The PDK used here is IHP SG13G2 with a modified .lib file: the timing, capacitance and power values were changed, while the .lef, .gds and wire RC files are unchanged. All results below are for the modified .lib, and differ from what the original PDK gives.

===== src/rtl/video_pkg.sv =====
// Shared mode encoding, controller state set and sizing helper for the video mode controller.
package video_pkg;

    typedef enum logic [1:0] {
        VMODE_OFF  = 2'd0,
        VMODE_640  = 2'd1,
        VMODE_1024 = 2'd2,
        VMODE_1280 = 2'd3
    } vmode_e;

    typedef enum logic [2:0] {
        ST_IDLE,
        ST_BLANK,
        ST_SWITCH,
        ST_WAIT_LOCK,
        ST_SETTLE,
        ST_RUN_UP
    } vstate_e;

    // Cycles after a PLL reprogram during which its lock flag is not trusted.
    localparam int unsigned LOCK_IGNORE_CYCLES = 4;

    function automatic int unsigned max3(input int unsigned a, input int unsigned b,
                                         input int unsigned c);
        int unsigned m;
        m = (a > b) ? a : b;
        return (m > c) ? m : c;
    endfunction

endpackage


===== src/rtl/sync_2ff.sv =====
// Two-flop synchronizer for a single asynchronous level into the clk domain.
module sync_2ff (
    input  logic clk_i,
    input  logic rst_i,
    input  logic d_i,
    output logic q_o
);

    logic meta_q;
    logic sync_q;

    always_ff @(posedge clk_i) begin
        if (rst_i) begin
            meta_q <= 1'b0;
            sync_q <= 1'b0;
        end else begin
            meta_q <= d_i;
            sync_q <= meta_q;
        end
    end

    assign q_o = sync_q;

endmodule


===== src/rtl/video_mode_ctrl.sv =====
// Sequences video mode changes: blank, reprogram the clock, wait for a stable PLL lock,
// release the pipeline reset, then re-enable pixel output. Also recovers from loss of lock.
module video_mode_ctrl
    import video_pkg::*;
#(
    parameter int unsigned CLK_FREQ     = 96_000_000,
    parameter int unsigned DRAIN_CYCLES = 16,
    parameter int unsigned SETTLE_DELAY = CLK_FREQ / 1000,
    parameter int unsigned LOCK_TIMEOUT = CLK_FREQ / 100
) (
    input  logic       clk,
    input  logic       reset,
    input  logic       req_valid,
    input  logic [1:0] req_mode,
    output logic       req_ready,
    input  logic       pll_locked,
    output logic [1:0] video_mode,
    output logic       video_reset,
    output logic       video_enable,
    output logic       busy,
    output logic       lock_error
);

    localparam int unsigned CNT_MAX = max3(DRAIN_CYCLES, SETTLE_DELAY, LOCK_TIMEOUT);
    localparam int unsigned CNT_W   = (CNT_MAX > 1) ? $clog2(CNT_MAX) : 1;

    localparam logic [CNT_W-1:0] DRAIN_LAST   = CNT_W'(DRAIN_CYCLES - 1);
    localparam logic [CNT_W-1:0] SETTLE_LAST  = CNT_W'(SETTLE_DELAY - 1);
    localparam logic [CNT_W-1:0] TIMEOUT_LAST = CNT_W'(LOCK_TIMEOUT - 1);
    localparam logic [CNT_W-1:0] IGNORE_CNT   = CNT_W'(LOCK_IGNORE_CYCLES);

    vstate_e          state_q, state_d;
    logic [CNT_W-1:0] cnt_q, cnt_d;
    vmode_e           target_q, target_d;
    vmode_e           video_mode_q, video_mode_d;
    logic             video_reset_q, video_reset_d;
    logic             video_enable_q, video_enable_d;
    logic             lock_error_q, lock_error_d;
    logic             lock_s;
    logic             req_accept;
    logic             lost_lock;

    sync_2ff u_lock_sync (
        .clk_i (clk),
        .rst_i (reset),
        .d_i   (pll_locked),
        .q_o   (lock_s)
    );

    assign req_accept = req_valid && (state_q == ST_IDLE);
    assign lost_lock  = (video_mode_q != VMODE_OFF) && !video_reset_q && !lock_s;

    always_ff @(posedge clk) begin
        if (reset) begin
            state_q        <= ST_IDLE;
            cnt_q          <= '0;
            target_q       <= VMODE_OFF;
            video_mode_q   <= VMODE_OFF;
            video_reset_q  <= 1'b1;
            video_enable_q <= 1'b0;
            lock_error_q   <= 1'b0;
        end else begin
            state_q        <= state_d;
            cnt_q          <= cnt_d;
            target_q       <= target_d;
            video_mode_q   <= video_mode_d;
            video_reset_q  <= video_reset_d;
            video_enable_q <= video_enable_d;
            lock_error_q   <= lock_error_d;
        end
    end

    always_comb begin
        state_d  = state_q;
        cnt_d    = cnt_q;
        target_d = target_q;
        case (state_q)
            ST_IDLE: begin
                if (req_accept) begin
                    target_d = vmode_e'(req_mode);
                    if ((vmode_e'(req_mode) != video_mode_q) || lock_error_q) begin
                        state_d = ST_BLANK;
                        cnt_d   = '0;
                    end
                end
                if ((state_d == ST_IDLE) && lost_lock) begin
                    state_d = ST_WAIT_LOCK;
                    cnt_d   = '0;
                end
            end
            ST_BLANK: begin
                if (cnt_q == DRAIN_LAST) begin
                    state_d = ST_SWITCH;
                    cnt_d   = '0;
                end else begin
                    cnt_d = cnt_q + 1'b1;
                end
            end
            ST_SWITCH: begin
                state_d = (target_q == VMODE_OFF) ? ST_IDLE : ST_WAIT_LOCK;
                cnt_d   = '0;
            end
            ST_WAIT_LOCK: begin
                if ((cnt_q >= IGNORE_CNT) && lock_s) begin
                    state_d = ST_SETTLE;
                    cnt_d   = '0;
                end else if (cnt_q == TIMEOUT_LAST) begin
                    state_d = ST_IDLE;
                    cnt_d   = '0;
                end else begin
                    cnt_d = cnt_q + 1'b1;
                end
            end
            ST_SETTLE: begin
                if (!lock_s) begin
                    state_d = ST_WAIT_LOCK;
                    cnt_d   = '0;
                end else if (cnt_q == SETTLE_LAST) begin
                    state_d = ST_RUN_UP;
                    cnt_d   = '0;
                end else begin
                    cnt_d = cnt_q + 1'b1;
                end
            end
            ST_RUN_UP: begin
                state_d = ST_IDLE;
                cnt_d   = '0;
            end
            default: begin
                state_d = ST_IDLE;
                cnt_d   = '0;
            end
        endcase
    end

    always_comb begin
        video_mode_d   = video_mode_q;
        video_reset_d  = video_reset_q;
        video_enable_d = video_enable_q;
        lock_error_d   = lock_error_q;
        req_ready      = (state_q == ST_IDLE);
        busy           = (state_q != ST_IDLE);
        case (state_q)
            ST_IDLE: begin
                if (req_accept) begin
                    lock_error_d = 1'b0;
                end
                if (state_d == ST_BLANK) begin
                    video_enable_d = 1'b0;
                end else if (state_d == ST_WAIT_LOCK) begin
                    video_enable_d = 1'b0;
                    video_reset_d  = 1'b1;
                end else if ((video_mode_q != VMODE_OFF) && !video_reset_q) begin
                    video_enable_d = 1'b1;
                end
            end
            ST_BLANK: begin
                video_enable_d = 1'b0;
                // Registered on the edge into SWITCH so the new mode is presented during SWITCH.
                if (state_d == ST_SWITCH) begin
                    video_mode_d  = target_q;
                    video_reset_d = 1'b1;
                end
            end
            ST_WAIT_LOCK: begin
                if (state_d == ST_IDLE) begin
                    lock_error_d   = 1'b1;
                    video_reset_d  = 1'b1;
                    video_enable_d = 1'b0;
                end
            end
            ST_RUN_UP: begin
                video_reset_d = 1'b0;
            end
            default: begin
            end
        endcase
    end

    assign video_mode   = video_mode_q;
    assign video_reset  = video_reset_q;
    assign video_enable = video_enable_q;
    assign lock_error   = lock_error_q;

endmodule


===== config.mk =====
export PLATFORM = ihp-sg13g2
export DESIGN_NAME = video_mode_ctrl
export DESIGN_NICKNAME = d
export VERILOG_FILES = /design/src/rtl/video_pkg.sv /design/src/rtl/sync_2ff.sv /design/src/rtl/video_mode_ctrl.sv
export SDC_FILE = /design/constraint.sdc
export NUM_CORES = 1
export LEC_CHECK = 0
export BUFFER_PORTS_ARGS = -buffer_cell sg13g2_buf_2
export CAP_MARGIN = 15
export CORE_MARGIN = 24
export CORE_UTILIZATION = 50
export CTS_CLUSTER_SIZE = 8
export DETAILED_ROUTE_END_ITERATION = 10
export GPL_ROUTABILITY_DRIVEN = 0
export LIB_FILES = /design/modified/sg13g2_stdcell_typ_1p20V_25C.lib
export PLACE_DENSITY = 0.75
export SLEW_MARGIN = 20
export SYNTH_ARGS = -nofsm -noshare
export SYNTH_HDL_FRONTEND = slang
export SYNTH_HIERARCHICAL = 1
export SYNTH_SLANG_ARGS = --single-unit
export TNS_END_PERCENT = 20

===== constraint.sdc =====
create_clock -name clk -period 1.2 [get_ports clk]
set_input_delay 0.24 -clock clk [delete_from_list [all_inputs] [get_ports clk]]
set_output_delay 0.24 -clock clk [all_outputs]
set_load 0.01 [all_outputs]

===== ihp-sg13g2_excerpts/config.mk =====
# From ihp-sg13g2/config.mk (excerpt)
# A value set with ?= is a default, which the design's own settings replace.
export DONT_USE_CELLS += \
sg13g2_lgcp_1 \
sg13g2_sighold \
sg13g2_slgcp_1 \
sg13g2_dfrbp_2
export MIN_ROUTING_LAYER    ?= Metal2
export MAX_ROUTING_LAYER    ?= Metal5

===== ihp-sg13g2_excerpts/tech.lef =====
# From ihp-sg13g2/lef/sg13g2_tech.lef (excerpt)
LAYER Metal1
  TYPE ROUTING ;
  DIRECTION HORIZONTAL ;
  PITCH 0.42 ;
  WIDTH 0.16 ;
END Metal1
LAYER Metal2
  TYPE ROUTING ;
  DIRECTION VERTICAL ;
  PITCH 0.48 ;
  WIDTH 0.20 ;
END Metal2
LAYER Metal3
  TYPE ROUTING ;
  DIRECTION HORIZONTAL ;
  PITCH 0.42 ;
  WIDTH 0.20 ;
END Metal3
LAYER Metal4
  TYPE ROUTING ;
  DIRECTION VERTICAL ;
  PITCH 0.48 ;
  WIDTH 0.20 ;
END Metal4
LAYER Metal5
  TYPE ROUTING ;
  DIRECTION HORIZONTAL ;
  PITCH 0.42 ;
  WIDTH 0.20 ;
END Metal5
# From ihp-sg13g2/lef/sg13g2_stdcell.lef (excerpt)
SITE CoreSite
  CLASS CORE ;
  SIZE 0.48 BY 3.78 ;
END CoreSite

===== ihp-sg13g2_excerpts/setRC.tcl =====
# From ihp-sg13g2/setRC.tcl (excerpt)
# Resistance in kohm and capacitance in pF, per um of wire. Final timing uses extracted values instead.
set_layer_rc -layer Metal2 -resistance 2.53519E-03 -capacitance 1.69121E-04
set_layer_rc -layer Metal3 -resistance 1.54329E-03 -capacitance 1.82832E-04
set_layer_rc -layer Metal4 -resistance 6.31424E-04 -capacitance 1.66454E-04
set_layer_rc -layer Metal5 -resistance 6.84051E-04 -capacitance 8.57431E-05
set_wire_rc -signal -resistance 2.07259E-03 -capacitance 1.73072E-04
set_wire_rc -clock -resistance 2.48603E-03 -capacitance 1.44812E-04

===== ihp-sg13g2_excerpts/modified/cells.lib =====
/* modified .lib: these are not the original PDK's values */
/* Excerpt of the modified library that the flow read. It holds, for a selection of cell families,
   the type with the most total area after synthesis. It also covers part of the worst setup path
   after synthesis. Some of that path's arcs have their delay table, with only the index points near
   the path's slews and loads. Where several tables fit an arc's edges, the slowest sets its delay;
   tables that set no delay on this path are left out. The other tables are samples, cut to their
   first index points. Other cells, attributes and tables are omitted. */
/* /design/modified/sg13g2_stdcell_typ_1p20V_25C.lib (modified) */
library (sg13g2_stdcell_typ_1p20V_25C) {
  delay_model : table_lookup;
  capacitive_load_unit (1,pf);
  leakage_power_unit : "1pW";
  time_unit : "1ns";
  voltage_unit : "1V";
  nom_voltage : 1.2;
  power_lut_template (POWER_7x7ds1) {
    variable_1 : input_transition_time;
    variable_2 : total_output_net_capacitance;
  }
  lu_table_template (TIMING_DELAY_7x7ds1) {
    variable_1 : input_net_transition;
    variable_2 : total_output_net_capacitance;
  }
  power_lut_template (passive_POWER_7x1ds1) {
    variable_1 : input_transition_time;
  }
  cell (sg13g2_a21o_1) {
    area : 12.7008;
    pin (X) {
      direction : "output";
      function : "((A1*A2)+B1)";
      max_capacitance : 0.3;
      timing () {
        related_pin : "A2";
        timing_sense : positive_unate;
        timing_type : combinational;
        when : "!B1";
        cell_fall (TIMING_DELAY_7x7ds1) {
          index_1 ("0.0186, 0.0966");
          index_2 ("0.001, 0.0234");
          values ( \
            "0.0583207, 0.0957191", \
            "0.0764463, 0.114226" \
          );
        }
      }
    }
    pin (A1) {
      direction : "input";
      capacitance : 0.00209254;
    }
    pin (A2) {
      direction : "input";
      capacitance : 0.00216165;
    }
    pin (B1) {
      direction : "input";
      capacitance : 0.00202636;
    }
  }
  cell (sg13g2_a21oi_1) {
    area : 9.072;
    cell_leakage_power : 66.3967;
    pin (Y) {
      direction : "output";
      function : "!((A1*A2)+B1)";
      max_capacitance : 0.3;
    }
    pin (A1) {
      direction : "input";
      capacitance : 0.00232072;
    }
    pin (A2) {
      direction : "input";
      capacitance : 0.00234811;
    }
    pin (B1) {
      direction : "input";
      capacitance : 0.00221628;
    }
  }
  cell (sg13g2_and2_1) {
    area : 9.072;
    cell_leakage_power : 78.4377;
    pin (X) {
      direction : "output";
      function : "(A*B)";
      max_capacitance : 0.3;
      timing () {
        related_pin : "A";
        timing_sense : positive_unate;
        timing_type : combinational;
        cell_rise (TIMING_DELAY_7x7ds1) {
          index_1 ("0.0186, 0.0966, 0.174");
          index_2 ("0.001, 0.0234, 0.039");
          values ( \
            "0.0411044, 0.0837508, 0.110847", \
            "0.0610621, 0.104312, 0.131361", \
            "0.0741588, 0.117921, 0.14511" \
          );
        }
      }
    }
    pin (A) {
      direction : "input";
      capacitance : 0.00251713;
    }
    pin (B) {
      direction : "input";
      capacitance : 0.00251076;
    }
  }
  cell (sg13g2_buf_2) {
    area : 9.072;
    pin (X) {
      direction : "output";
      function : "A";
      max_capacitance : 0.6;
      timing () {
        related_pin : "A";
        timing_sense : positive_unate;
        timing_type : combinational;
        cell_rise (TIMING_DELAY_7x7ds1) {
          index_1 ("0.0186, 0.0966");
          index_2 ("0.001, 0.0468");
          values ( \
            "0.0622358, 0.140084", \
            "0.103794, 0.182843" \
          );
        }
      }
    }
    pin (A) {
      direction : "input";
      capacitance : 0.00272403;
    }
  }
  cell (sg13g2_buf_4) {
    area : 14.5152;
    cell_leakage_power : 242.895;
    pin (X) {
      direction : "output";
      function : "A";
      max_capacitance : 1.2;
    }
    pin (A) {
      direction : "input";
      capacitance : 0.00385024;
    }
  }
  cell (sg13g2_dfrbpq_1) {
    area : 48.9888;
    cell_leakage_power : 428.833;
    pin (Q) {
      direction : "output";
      function : "IQ";
      max_capacitance : 0.3;
      timing () {
        related_pin : "CLK";
        timing_sense : non_unate;
        timing_type : rising_edge;
        cell_rise (TIMING_DELAY_7x7ds1) {
          index_1 ("0.0186, 0.0966");
          index_2 ("0.001, 0.0234, 0.039");
          values ( \
            "0.157875, 0.223772, 0.267521", \
            "0.195822, 0.262299, 0.306165" \
          );
        }
      }
    }
    pin (CLK) {
      direction : "input";
      capacitance : 0.00218805;
      internal_power () {
        rise_power (passive_POWER_7x1ds1) {
          index_1 ("0.0186, 0.0966, 0.174");
          values ( \
            "0.00905838, 0.00874161, 0.00876326" \
          );
        }
      }
    }
    pin (D) {
      direction : "input";
      capacitance : 0.0011215;
    }
    pin (RESET_B) {
      direction : "input";
      capacitance : 0.00401846;
    }
    ff (IQ,IQN) {
      clear : "RESET_B'";
      clocked_on : "CLK";
      next_state : "D";
    }
  }
  cell (sg13g2_inv_1) {
    area : 5.4432;
    cell_leakage_power : 71.1936;
    pin (Y) {
      direction : "output";
      function : "!(A)";
      max_capacitance : 0.3;
      timing () {
        related_pin : "A";
        timing_sense : negative_unate;
        timing_type : combinational;
        cell_rise (TIMING_DELAY_7x7ds1) {
          index_1 ("0.0186, 0.0966, 0.174");
          index_2 ("0.001, 0.0234");
          values ( \
            "0.0183026, 0.0755582", \
            "0.0354517, 0.113367", \
            "0.0440188, 0.143317" \
          );
        }
      }
    }
    pin (A) {
      direction : "input";
      capacitance : 0.00298215;
    }
  }
  cell (sg13g2_nand2_1) {
    area : 7.2576;
    cell_leakage_power : 52.8096;
    pin (Y) {
      direction : "output";
      function : "!(A*B)";
      max_capacitance : 0.3;
    }
    pin (A) {
      direction : "input";
      capacitance : 0.00222217;
    }
    pin (B) {
      direction : "input";
      capacitance : 0.00229315;
    }
  }
  cell (sg13g2_nand3b_1) {
    area : 12.7008;
    pin (Y) {
      direction : "output";
      function : "!(!A_N*B*C)";
      max_capacitance : 0.3;
      timing () {
        related_pin : "C";
        timing_sense : negative_unate;
        timing_type : combinational;
        cell_fall (TIMING_DELAY_7x7ds1) {
          index_1 ("0.0186, 0.0966");
          index_2 ("0.001, 0.0234");
          values ( \
            "0.0578253, 0.188459", \
            "0.0818128, 0.217873" \
          );
        }
      }
    }
    pin (A_N) {
      direction : "input";
      capacitance : 0.00171137;
    }
    pin (B) {
      direction : "input";
      capacitance : 0.00228928;
    }
    pin (C) {
      direction : "input";
      capacitance : 0.00230218;
    }
  }
  cell (sg13g2_nor2_1) {
    area : 7.2576;
    cell_leakage_power : 82.0943;
    pin (Y) {
      direction : "output";
      function : "!(A+B)";
      max_capacitance : 0.3;
      internal_power () {
        related_pin : "B";
        rise_power (POWER_7x7ds1) {
          index_1 ("0.0186, 0.0966");
          index_2 ("0.001, 0.0234");
          values ( \
            "0.00257644, 0.00305833", \
            "0.00248022, 0.00276618" \
          );
        }
      }
    }
    pin (A) {
      direction : "input";
      capacitance : 0.00231092;
    }
    pin (B) {
      direction : "input";
      capacitance : 0.00221849;
    }
  }
  cell (sg13g2_nor3_2) {
    area : 16.3296;
    pin (Y) {
      direction : "output";
      function : "!(A+B+C)";
      max_capacitance : 0.6;
      timing () {
        related_pin : "A";
        timing_sense : negative_unate;
        timing_type : combinational;
        cell_rise (TIMING_DELAY_7x7ds1) {
          index_1 ("0.0186, 0.0966");
          index_2 ("0.001, 0.0468, 0.078");
          values ( \
            "0.0572527, 0.225101, 0.3377", \
            "0.0778101, 0.247534, 0.360541" \
          );
        }
      }
    }
    pin (A) {
      direction : "input";
      capacitance : 0.00437736;
    }
    pin (B) {
      direction : "input";
      capacitance : 0.00437137;
    }
    pin (C) {
      direction : "input";
      capacitance : 0.00423461;
    }
  }
  cell (sg13g2_o21ai_1) {
    area : 9.072;
    cell_leakage_power : 127.906;
    pin (Y) {
      direction : "output";
      function : "!((A1+A2)*B1)";
      max_capacitance : 0.3;
      timing () {
        related_pin : "A1";
        timing_sense : negative_unate;
        timing_type : combinational;
        cell_rise (TIMING_DELAY_7x7ds1) {
          index_1 ("0.0186, 0.0966");
          index_2 ("0.001, 0.0234");
          values ( \
            "0.0441154, 0.147594", \
            "0.0629299, 0.168981" \
          );
        }
      }
    }
    pin (A1) {
      direction : "input";
      capacitance : 0.00242752;
    }
    pin (A2) {
      direction : "input";
      capacitance : 0.00240523;
    }
    pin (B1) {
      direction : "input";
      capacitance : 0.00231093;
    }
  }
  cell (sg13g2_or3_1) {
    area : 12.7008;
    cell_leakage_power : 80.4692;
    pin (X) {
      direction : "output";
      function : "(A+B+C)";
      max_capacitance : 0.3;
      timing () {
        related_pin : "A";
        timing_sense : positive_unate;
        timing_type : combinational;
        cell_rise (TIMING_DELAY_7x7ds1) {
          index_1 ("0.0186, 0.0966");
          index_2 ("0.001, 0.0234, 0.039");
          values ( \
            "0.0419617, 0.0859281, 0.11434", \
            "0.0685373, 0.11276, 0.141146" \
          );
        }
      }
    }
    pin (A) {
      direction : "input";
      capacitance : 0.0020235;
    }
    pin (B) {
      direction : "input";
      capacitance : 0.00197155;
    }
    pin (C) {
      direction : "input";
      capacitance : 0.0018744;
    }
  }
  cell (sg13g2_tiehi) {
    area : 7.2576;
    cell_leakage_power : 54.0015;
    pin (L_HI) {
      direction : "output";
      function : "1";
    }
  }
  cell (sg13g2_xnor2_1) {
    area : 14.5152;
    cell_leakage_power : 114.913;
    pin (Y) {
      direction : "output";
      function : "!(A^B)";
      max_capacitance : 0.3;
      timing () {
        related_pin : "A";
        timing_sense : positive_unate;
        timing_type : combinational;
        when : "B";
        cell_rise (TIMING_DELAY_7x7ds1) {
          index_1 ("0.0186, 0.0966");
          index_2 ("0.001, 0.0234, 0.039");
          values ( \
            "0.0758418, 0.146539, 0.191528", \
            "0.108066, 0.179788, 0.224999" \
          );
        }
      }
      internal_power () {
        related_pin : "B";
        rise_power (POWER_7x7ds1) {
          index_1 ("0.0186, 0.0966, 0.174");
          index_2 ("0.001, 0.0234, 0.039");
          values ( \
            "0.0102615, 0.0102189, 0.00998606", \
            "0.00982654, 0.0100299, 0.00998048", \
            "0.00983373, 0.0100479, 0.00997695" \
          );
        }
      }
    }
    pin (A) {
      direction : "input";
      capacitance : 0.00618397;
    }
    pin (B) {
      direction : "input";
      capacitance : 0.00559714;
    }
  }
}

# results with the modified .lib
# [Word level (Yosys, flattened, before mapping)]
# Cells that the tools add are included.
[word_totals] inputBits=6 output_inout_bits=7 regBits=32
[classes] eq_ne=20 n_reduce_logical=23 mux=32 order_cmp=1 addsub=1
[ops] op="2-to-1 mux 20 bit" n=8
[ops] op="case mux 20 bit (4 select lines)" n=1
[ops] op="2-to-1 mux 3 bit" n=9
[ops] op="adder 20 x 1 -> 20 bit (second input constant)" n=1
[ops] op="== test 20 x 17 -> 1 bit (second input constant)" n=1
[ops] op="== test 20 bit (second input constant)" n=1
[ops] op="== test 20 x 4 -> 1 bit (second input constant)" n=1
[ops] op=">= comparator 20 x 3 -> 1 bit (second input constant)" n=1
[ops] op="case mux 3 bit (5 select lines)" n=1
[ops] op="== test 3 x 2 -> 1 bit (second input constant)" n=4
[ops] op="zero test 3 bit" n=3
[ops] op="2-to-1 mux 1 bit" n=9
[ops] op="== test 3 x 1 -> 1 bit (second input constant)" n=2
[ops] op="== test 3 bit (second input constant)" n=2
[ops] op="!= test 2 bit (second input constant)" n=3
[ops] op="!= test 3 x 1 -> 1 bit (second input constant)" n=2
[ops] op="AND reduction 2 bit" n=3
[ops] op="AND reduction 3 bit" n=2
[ops] op="nonzero test 3 bit" n=2
[ops] op="logical AND 1 bit" n=5
[ops] op="AND reduction 5 bit" n=1
[ops] op="!= test 2 x 1 -> 1 bit (second input constant)" n=2
[ops] op="!= test 4 x 1 -> 1 bit (second input constant)" n=1
[ops] op="case mux 1 bit (4 select lines)" n=1
[ops] op="other kinds (9)" n=11

# [Longest topological paths before layout]
[logic_depth] depth_word=13 depth_mapped=9 ltp_nobuf=9

# [Cells and area by module]
# The synthesis kept the hierarchy.
[modules_own_cells] module="video_mode_ctrl" n_inst=1 area_each_um2=3340.2 cells_per_inst=215 seq_area_each_um2=1469.7
[modules_own_cells] module="sync_2ff" n_inst=1 area_each_um2=123.4 cells_per_inst=5 seq_area_each_um2=98.0

# [Worst setup path after synthesis]
# No wires, ideal clock.
[synth_path] path_type="register to register" start="reg video_mode_q[1], in the netlist video_mode[1]" end="reg cnt_q[0]" synth_period_minus_slack_ns=1.052 arrival_time_ns=0.929 setup_time_ns=0.123 slack_ns=0.148 stages_incl_launch_ff=9 required_ns=1.077 cell_sequence="dfrbpq_1 > xnor2_1 > nand3b_1 > a221oi_1 > buf_2 > nor2_1 > a21o_1 > buf_4 > nor3_2"
[synth_between] elab_chain_len=9 word_cells_on_any_way=15 classes_between="3 x eq/ne; 5 x mux; 7 x reduce/logical"
[synth_lines] element="start: declaration" line_no="video_mode_ctrl.sv:35" rtl="vmode_e video_mode_q, video_mode_d;"
[synth_lines] element="start signal: assignment" line_no="video_mode_ctrl.sv:66" rtl="video_mode_q <= video_mode_d;"
[synth_lines] element="!= test 2 bit" line_no="video_mode_ctrl.sv:81" rtl="if ((vmode_e'(req_mode) != video_mode_q) || lock_error_q) begin"
[synth_lines] element="logical OR 1 bit" line_no="video_mode_ctrl.sv:81"
[synth_lines] element="2-to-1 mux 3 bit" line_no="video_mode_ctrl.sv:81"
[synth_lines] element="2-to-1 mux 3 bit" line_no="video_mode_ctrl.sv:79" rtl="if (req_accept) begin"
[synth_lines] element="2-to-1 mux 3 bit" line_no="video_mode_ctrl.sv:77" rtl="case (state_q)"
[synth_lines] element="zero test 3 bit" line_no="video_mode_ctrl.sv:86" rtl="if ((state_d == ST_IDLE) && lost_lock) begin"
[synth_lines] element="logical AND 1 bit" line_no="video_mode_ctrl.sv:86"
[synth_lines] element="2-to-1 mux 20 bit or != test 3 x 1 -> 1 bit (tied branches)"
[synth_lines] element="case mux 20 bit (4 select lines) or AND reduction 2 bit (tied branches)"
[synth_lines] element="end signal: assignment" line_no="video_mode_ctrl.sv:64" rtl="cnt_q <= cnt_d;"
[synth_lines] element="end: declaration" line_no="video_mode_ctrl.sv:33" rtl="logic [CNT_W-1:0] cnt_q, cnt_d;"
# Several ways; a longest one is shown, not always the timed one. The select of a mux whose other input is x is not followed.
# A chain may end at the register's enable or synchronous reset.

# [Worst setup path after layout]
[layout_path] start="reg cnt_q[3]" end="reg video_enable_q, in the netlist video_enable"
[layout_between] elab_chain_len=8 word_cells_on_any_way=20 classes_between="1 x order compare; 7 x eq/ne; 9 x mux; 3 x reduce/logical"
[layout_lines] element=">= comparator 20 x 3 -> 1 bit, or another cell as far along" line_no="video_mode_ctrl.sv:104" rtl="if ((cnt_q >= IGNORE_CNT) && lock_s) begin"
[layout_lines] element="logical AND 1 bit, or another cell as far along" line_no="video_mode_ctrl.sv:104"
[layout_lines] element="2-to-1 mux 3 bit (on tied branches)" line_no="video_mode_ctrl.sv:104, video_mode_ctrl.sv:115"
[layout_lines] element="case mux 3 bit (5 select lines) (*)" line_no="video_mode_ctrl.sv:77"
[layout_lines] element="== test 3 x 2 -> 1 bit" line_no="video_mode_ctrl.sv:150" rtl="end else if (state_d == ST_WAIT_LOCK) begin"
[layout_lines] element="2-to-1 mux 1 bit" line_no="video_mode_ctrl.sv:150"
[layout_lines] element="2-to-1 mux 1 bit" line_no="video_mode_ctrl.sv:148" rtl="if (state_d == ST_BLANK) begin"
[layout_lines] element="case mux 1 bit (3 select lines)" line_no="video_mode_ctrl.sv:143" rtl="case (state_q)"
[layout_lines] element="end signal: assignment" line_no="video_mode_ctrl.sv:68" rtl="video_enable_q <= video_enable_d;"
[layout_lines] element="end: declaration" line_no="video_mode_ctrl.sv:37" rtl="logic video_enable_q, video_enable_d;"
# Mark *: on every way between the ends. The rest lies on a longest branch, timed or not.

# [The excerpt's cells in the synthesized netlist]
[synth_cell_usage] lib_cell="dfrbpq_1" n=32 total_area_um2=1567.6
[synth_cell_usage] lib_cell="xnor2_1" n=12 total_area_um2=174.2
[synth_cell_usage] lib_cell="nor2_1" n=23 total_area_um2=166.9
[synth_cell_usage] lib_cell="and2_1" n=14 total_area_um2=127.0
[synth_cell_usage] lib_cell="a21oi_1" n=13 total_area_um2=117.9
[synth_cell_usage] lib_cell="nand2_1" n=16 total_area_um2=116.1
[synth_cell_usage] lib_cell="o21ai_1" n=11 total_area_um2=99.8
[synth_cell_usage] lib_cell="inv_1" n=8 total_area_um2=43.5
[synth_cell_usage] lib_cell="a21o_1" n=3 total_area_um2=38.1
[synth_cell_usage] lib_cell="nand3b_1" n=3 total_area_um2=38.1
[synth_cell_usage] lib_cell="or3_1" n=3 total_area_um2=38.1
[synth_cell_usage] lib_cell="nor3_2" n=2 total_area_um2=32.7
[synth_cell_usage] lib_cell="buf_4" n=2 total_area_um2=29.0
[synth_cell_usage] lib_cell="buf_2" n=2 total_area_um2=18.1
[synth_cell_usage] lib_cell="tiehi" n=2 total_area_um2=14.5
[synth_cell_usage] lib_cell="other types (18)" n=74 total_area_um2=841.8
[synth_cell_usage] lib_cell="all cells" n=220 total_area_um2=3463.6

# [Worst setup path after synthesis, arc by arc]
# No wires, ideal clock.
[synth_path_start] path_type="register to register" launch_clk_at_ns=0.0000
[synth_arcs] lib_cell="dfrbpq_1" pins="CLK->Q" edge_in_out="rise->rise" in_slew_ns=0.0000 fanout=4 load_cap_pF=0.0205 cell_delay_ns=0.2060
[synth_arcs] lib_cell="xnor2_1" pins="A->Y" edge_in_out="rise->rise" in_slew_ns=0.0928 fanout=1 load_cap_pF=0.0024 cell_delay_ns=0.1110
[synth_arcs] lib_cell="nand3b_1" pins="C->Y" edge_in_out="rise->fall" in_slew_ns=0.0590 fanout=3 load_cap_pF=0.0069 cell_delay_ns=0.1052
[synth_arcs] lib_cell="a221oi_1" pins="A2->Y" edge_in_out="fall->rise" in_slew_ns=0.0832 fanout=2 load_cap_pF=0.0071 cell_delay_ns=0.1152
[synth_arcs] lib_cell="buf_2" pins="A->X" edge_in_out="rise->rise" in_slew_ns=0.0919 fanout=10 load_cap_pF=0.0230 cell_delay_ns=0.1392
[synth_arcs] lib_cell="nor2_1" pins="A->Y" edge_in_out="rise->fall" in_slew_ns=0.0663 fanout=2 load_cap_pF=0.0044 cell_delay_ns=0.0419
[synth_arcs] lib_cell="a21o_1" pins="A2->X" edge_in_out="fall->fall" in_slew_ns=0.0278 fanout=1 load_cap_pF=0.0037 cell_delay_ns=0.0649
[synth_arcs] lib_cell="buf_4" pins="A->X" edge_in_out="fall->fall" in_slew_ns=0.0172 fanout=8 load_cap_pF=0.0208 cell_delay_ns=0.0838
[synth_arcs] lib_cell="nor3_2" pins="A->Y" edge_in_out="fall->rise" in_slew_ns=0.0341 fanout=1 load_cap_pF=0.0011 cell_delay_ns=0.0618
[synth_capture] arrival_time_ns=0.9289 required_ns=1.0773 slack_ns=0.1484

# results with the modified .lib
==> key figures <==
Routing
  • Initial DRT Pass Iterations: 4
  • DRC: 0
  • Via-to-Cell Ratio: 5.77
  • Average routed wire per standard cell: 21.1 um
  • Metal3 routed WL: 2.77 mm
  • Initial detailed-routing violation count: 90
  • WL Metal2: 3.06 mm
  • Post-route ant nets: 0
  • Routed WL: 6.16 mm
  • Metal4 WL: 334 um
  • Vias: 1,684

Clock network
  • CTS Hold Bufs: 0
  • TritonCTS clock tree: done
  • Clock transition at path regs: 0.05 ns
  • CTS Buffer Depth: 2
  • Clock sinks: 32
  • CTS Buf Count: 9
  • CTS H-Tree Depth: 3
  • Clock latency at the later pin of the worst-skew pair: 0.25 ns
  • Root Buffer Master: buf_4

Critical path
  • Crit path kind: reg -> reg
  • Worst path cell trace: nand4_1 -> buf_4 -> nor2_2 -> nand4_1 -> nand4_1 -> nand3_1 -> nor4_2 -> a21o_1
  • Critical Path End Type: flop
  • Worst Path Arrival: 1.36 ns
  • CP Launch Type: flop
  • Maximum fanout along the worst path: 3
  • Crit path largest cell delay: 0.20 ns
  • RR Endpoint: video_enable$_SDFFE_PP0P_
  • R2r setup slk: -0.03 ns
  • Worst R2R Path Depth: 8
  • CP required: 1.33 ns
  • Most Frequent Cell on Critical Path: nand4_1
  • Worst setup startpoint: cnt_q[3]$_SDFFE_PP0P_
  • Worst path slowest cell: dfrbpq_2
  • Crit Reg-Reg Startpoint: cnt_q[3]$_SDFFE_PP0P_

Floorplanning
  • IO Pins: 13
  • Tap cells: 0
  • Die Width: 131 um
  • Core area: 6590 sq um
  • # rows: 21
  • Starting Density: 52.5%
  • Die Y: 131 um
  • Die area: 17,200 sq um

Timing
  • Fmax: 0.812 GHz
  • Worst-margin pin slew: 0.199 ns
  • Final Skew: 0.00898 ns
  • Max-fanout violation count: 0
  • RSZ-0062 raised after global routing: yes
  • Final WS setup: -0.0318 ns
  • Slew Limit Fails: 0
  • Final hold vios: 0
  • Final setup fails: 1
  • Fin crit share: 103%
  • Rel. slew slack: 92.1%
  • Min Clock Period, post-route: 1.23 ns
  • Worst hold slack: 0.134 ns

GRT
  • First-pass GRT wire length: 9.60 mm
  • Largest net degree at the start of global routing: 9
  • Total GRT Usage: 4.93%
  • Total gr overflow: 0
  • Vias in the first global route: 1,621
  • Initial antenna violation count: 0
  • Global routing Metal2 resource utilization: 11.5%
  • GRT Metal3 Usage: 8.40%
  • Metal4 Use GR: 0.106%
  • Most Crowded Layer GR: Metal2

Synth
  • Register area share after synthesis: 45.3%
  • Flops & latches, synth: 32
  • Mean post-synth cell area: 15.7 sq um
  • Top post-synthesis cells by area: dfrbpq_1, xnor2_1, nor2_1
  • Mapped cell area: 3460 sq um
  • Most frequent cells after synthesis: dfrbpq_1, nor2_1, nand2_1
  • Post-synth top area cell: dfrbpq_1
  • Largest family of logic cells by synthesized area: simple AND/OR/NAND/NOR gates
  • Compound-gate portion of the synthesized area: 9.16%
  • Fraction of synthesized area in multiplexers: 0%
  • Top-area cell type share of the netlist area: 45.3%
  • XOR/XNOR Fraction of Synth Area: 8.38%
  • Synthesis warning total: 4
  • Top_reg_cell synth: dfrbpq_1
  • Post-synth cell types: 33
  • Simple-Gate Fraction of Synth Area: 33.9%
  • Gate Count Post-Synth: 220
  • Cell with the most instances after synthesis: dfrbpq_1

Power
  • Gate power share: 6.8%
  • Leakage power: 0.150 uW
  • VDD IR-drop max: 5.29 mV
  • Clock share of power: 29.5%
  • Power consumption: 1890 uW
  • Pwr/cell area: 455 nW/um^2
  • Net Sw Frac: 16.1%
  • Internal Power: 1580 uW
  • Sequential share of power: 63.7%
  • Net Sw Power: 304 uW

Hold path
  • Hold Crit Endpoint: u_lock_sync/q_o$_SDFF_PP0_
  • Worst Hold Launch: reset
  • Worst min-delay path class: in -> reg
  • Hold path depth: 2

Placement
  • Dpl cell area: 3880 sq um
  • Placed cells: 276
  • Port Buf Inserts: 12
  • Pre-CTS setup slack: -0.0692 ns
  • DP HPWL: 4.52 mm

Layout
  • Share of post-route cells with drive strength above 1: 17.8%
  • Synthesis-to-layout area growth: 19.6%
  • Antenna diode count: 0
  • Non-Filler Instances: 292
  • Final net count: 300
  • Finished Cell Area: 4140 sq um

Status
  • Status: complete, but fails checks
  • Failing checks: negative setup slack

Run
  • Max-cap violations: 0
## per-layer routing
metal / vias to the layer above / share of wire [%]
Metal4: 2 / 5.4
Metal3: 52 / 45
Metal2: 732 / 50
Metal1: 898 / -
Metal5: - / 0.032
## cells in the final DEF, fill, tap and decap left out, types with 3 or more instances in the layout
master     n
or3_1      3
nor2_1    21
nand2_2    3
a21o_1     3
tiehi     32
nor2b_1   11
or2_1      3
buf_4     11
xor2_1     8
nor4_2     7
nand3b_1   3
a22oi_1    3
dfrbpq_2   6
nor3_1     3
nand2b_1   8
buf_1     18
buf_2     18
and2_1    14
xnor2_1   12
nand4_1   10
and4_1     3
inv_1      8
o21ai_1   11
a21oi_1   12
nand2_1   14
nand3_1   10
dfrbpq_1  26
## final cells by class
cell class	instances	area (sq um)
tie cells	32	232
clock buffers	9	131
flip-flops and latches	32	1580
fillers	361	2450
inverters	8	43.5
multi-input cells	173	1840
repair buffers	38	323
## power by group through the flow
| stage | clock (uW) | combinational (uW) | sequential [uW] |
|---|---|---|---|
| 2_1_floorplan | 0 | 79.3 | 1210 |
| 3_3_place_gp | 0 | 115 | 1210 |
| 3_5_place_dp | 0 | 116 | 1210 |
| 4_1_cts | 575 | 118 | 1200 |
| 5_1_grt | 622 | 143 | 1200 |
| 6_report | 557 | 128 | 1200 |
## flip-flops by register name (all words and copies together), names as in the netlist
| name | cells |
|---|---|
| cnt_q | 20 |
| state_q | 3 |
| target_q | 2 |
| video_mode | 2 |
| lock_error | 1 |
| u_lock_sync/meta_q | 1 |
| u_lock_sync/q_o | 1 |
| video_enable | 1 |
| video_reset | 1 |
## cell families after synthesis
family          Yosys count
compound gates           32
xor+xnor                 20
buf+inv                  13
flops                    32
other cells               2
simple gates            121
## worst max-delay path by stage
stage | end | cells after the start | slack, ns
floorplan | cnt_q[0]$_SDFFE_PP0P_ | 8 | 0.15
CTS | cnt_q[3]$_SDFFE_PP0P_ | 8 | 0.008
global placement | cnt_q[3]$_SDFFE_PP0P_ | 9 | -0.03
global route | video_enable$_SDFFE_PP0P_ | 8 | -0.13
detailed placement | cnt_q[3]$_SDFFE_PP0P_ | 9 | -0.07
finish | video_enable$_SDFFE_PP0P_ | 8 | -0.03
## through the flow
stage          util (%)  setup TNS, ns
2_1_floorplan         -              0
3_3_place_gp       58.8        -0.0507
3_5_place_dp       58.8         -0.266
4_1_cts            61.1              0
5_1_grt            62.9         -0.528
6_report           62.9        -0.0318
## timing repair
| item | 4_1_cts | 5_1_grt |
|---|---|---|
| gates resized for setup | 1 | 17 |
| endpoints found under the setup margin | 6 | 23 |
| setup buffers | 1 | 6 |
| pin swaps | 1 | 16 |
| endpoints found under the hold margin | 0 | 0 |
## critical path: cells and delay by family, from the launching register on
kind,cells,cell delay [ns]
compound gates,1,0.06
flops,1,0.20
simple gates,6,0.73
buf+inv,1,0.12
Power figures use the tool's default switching activity.
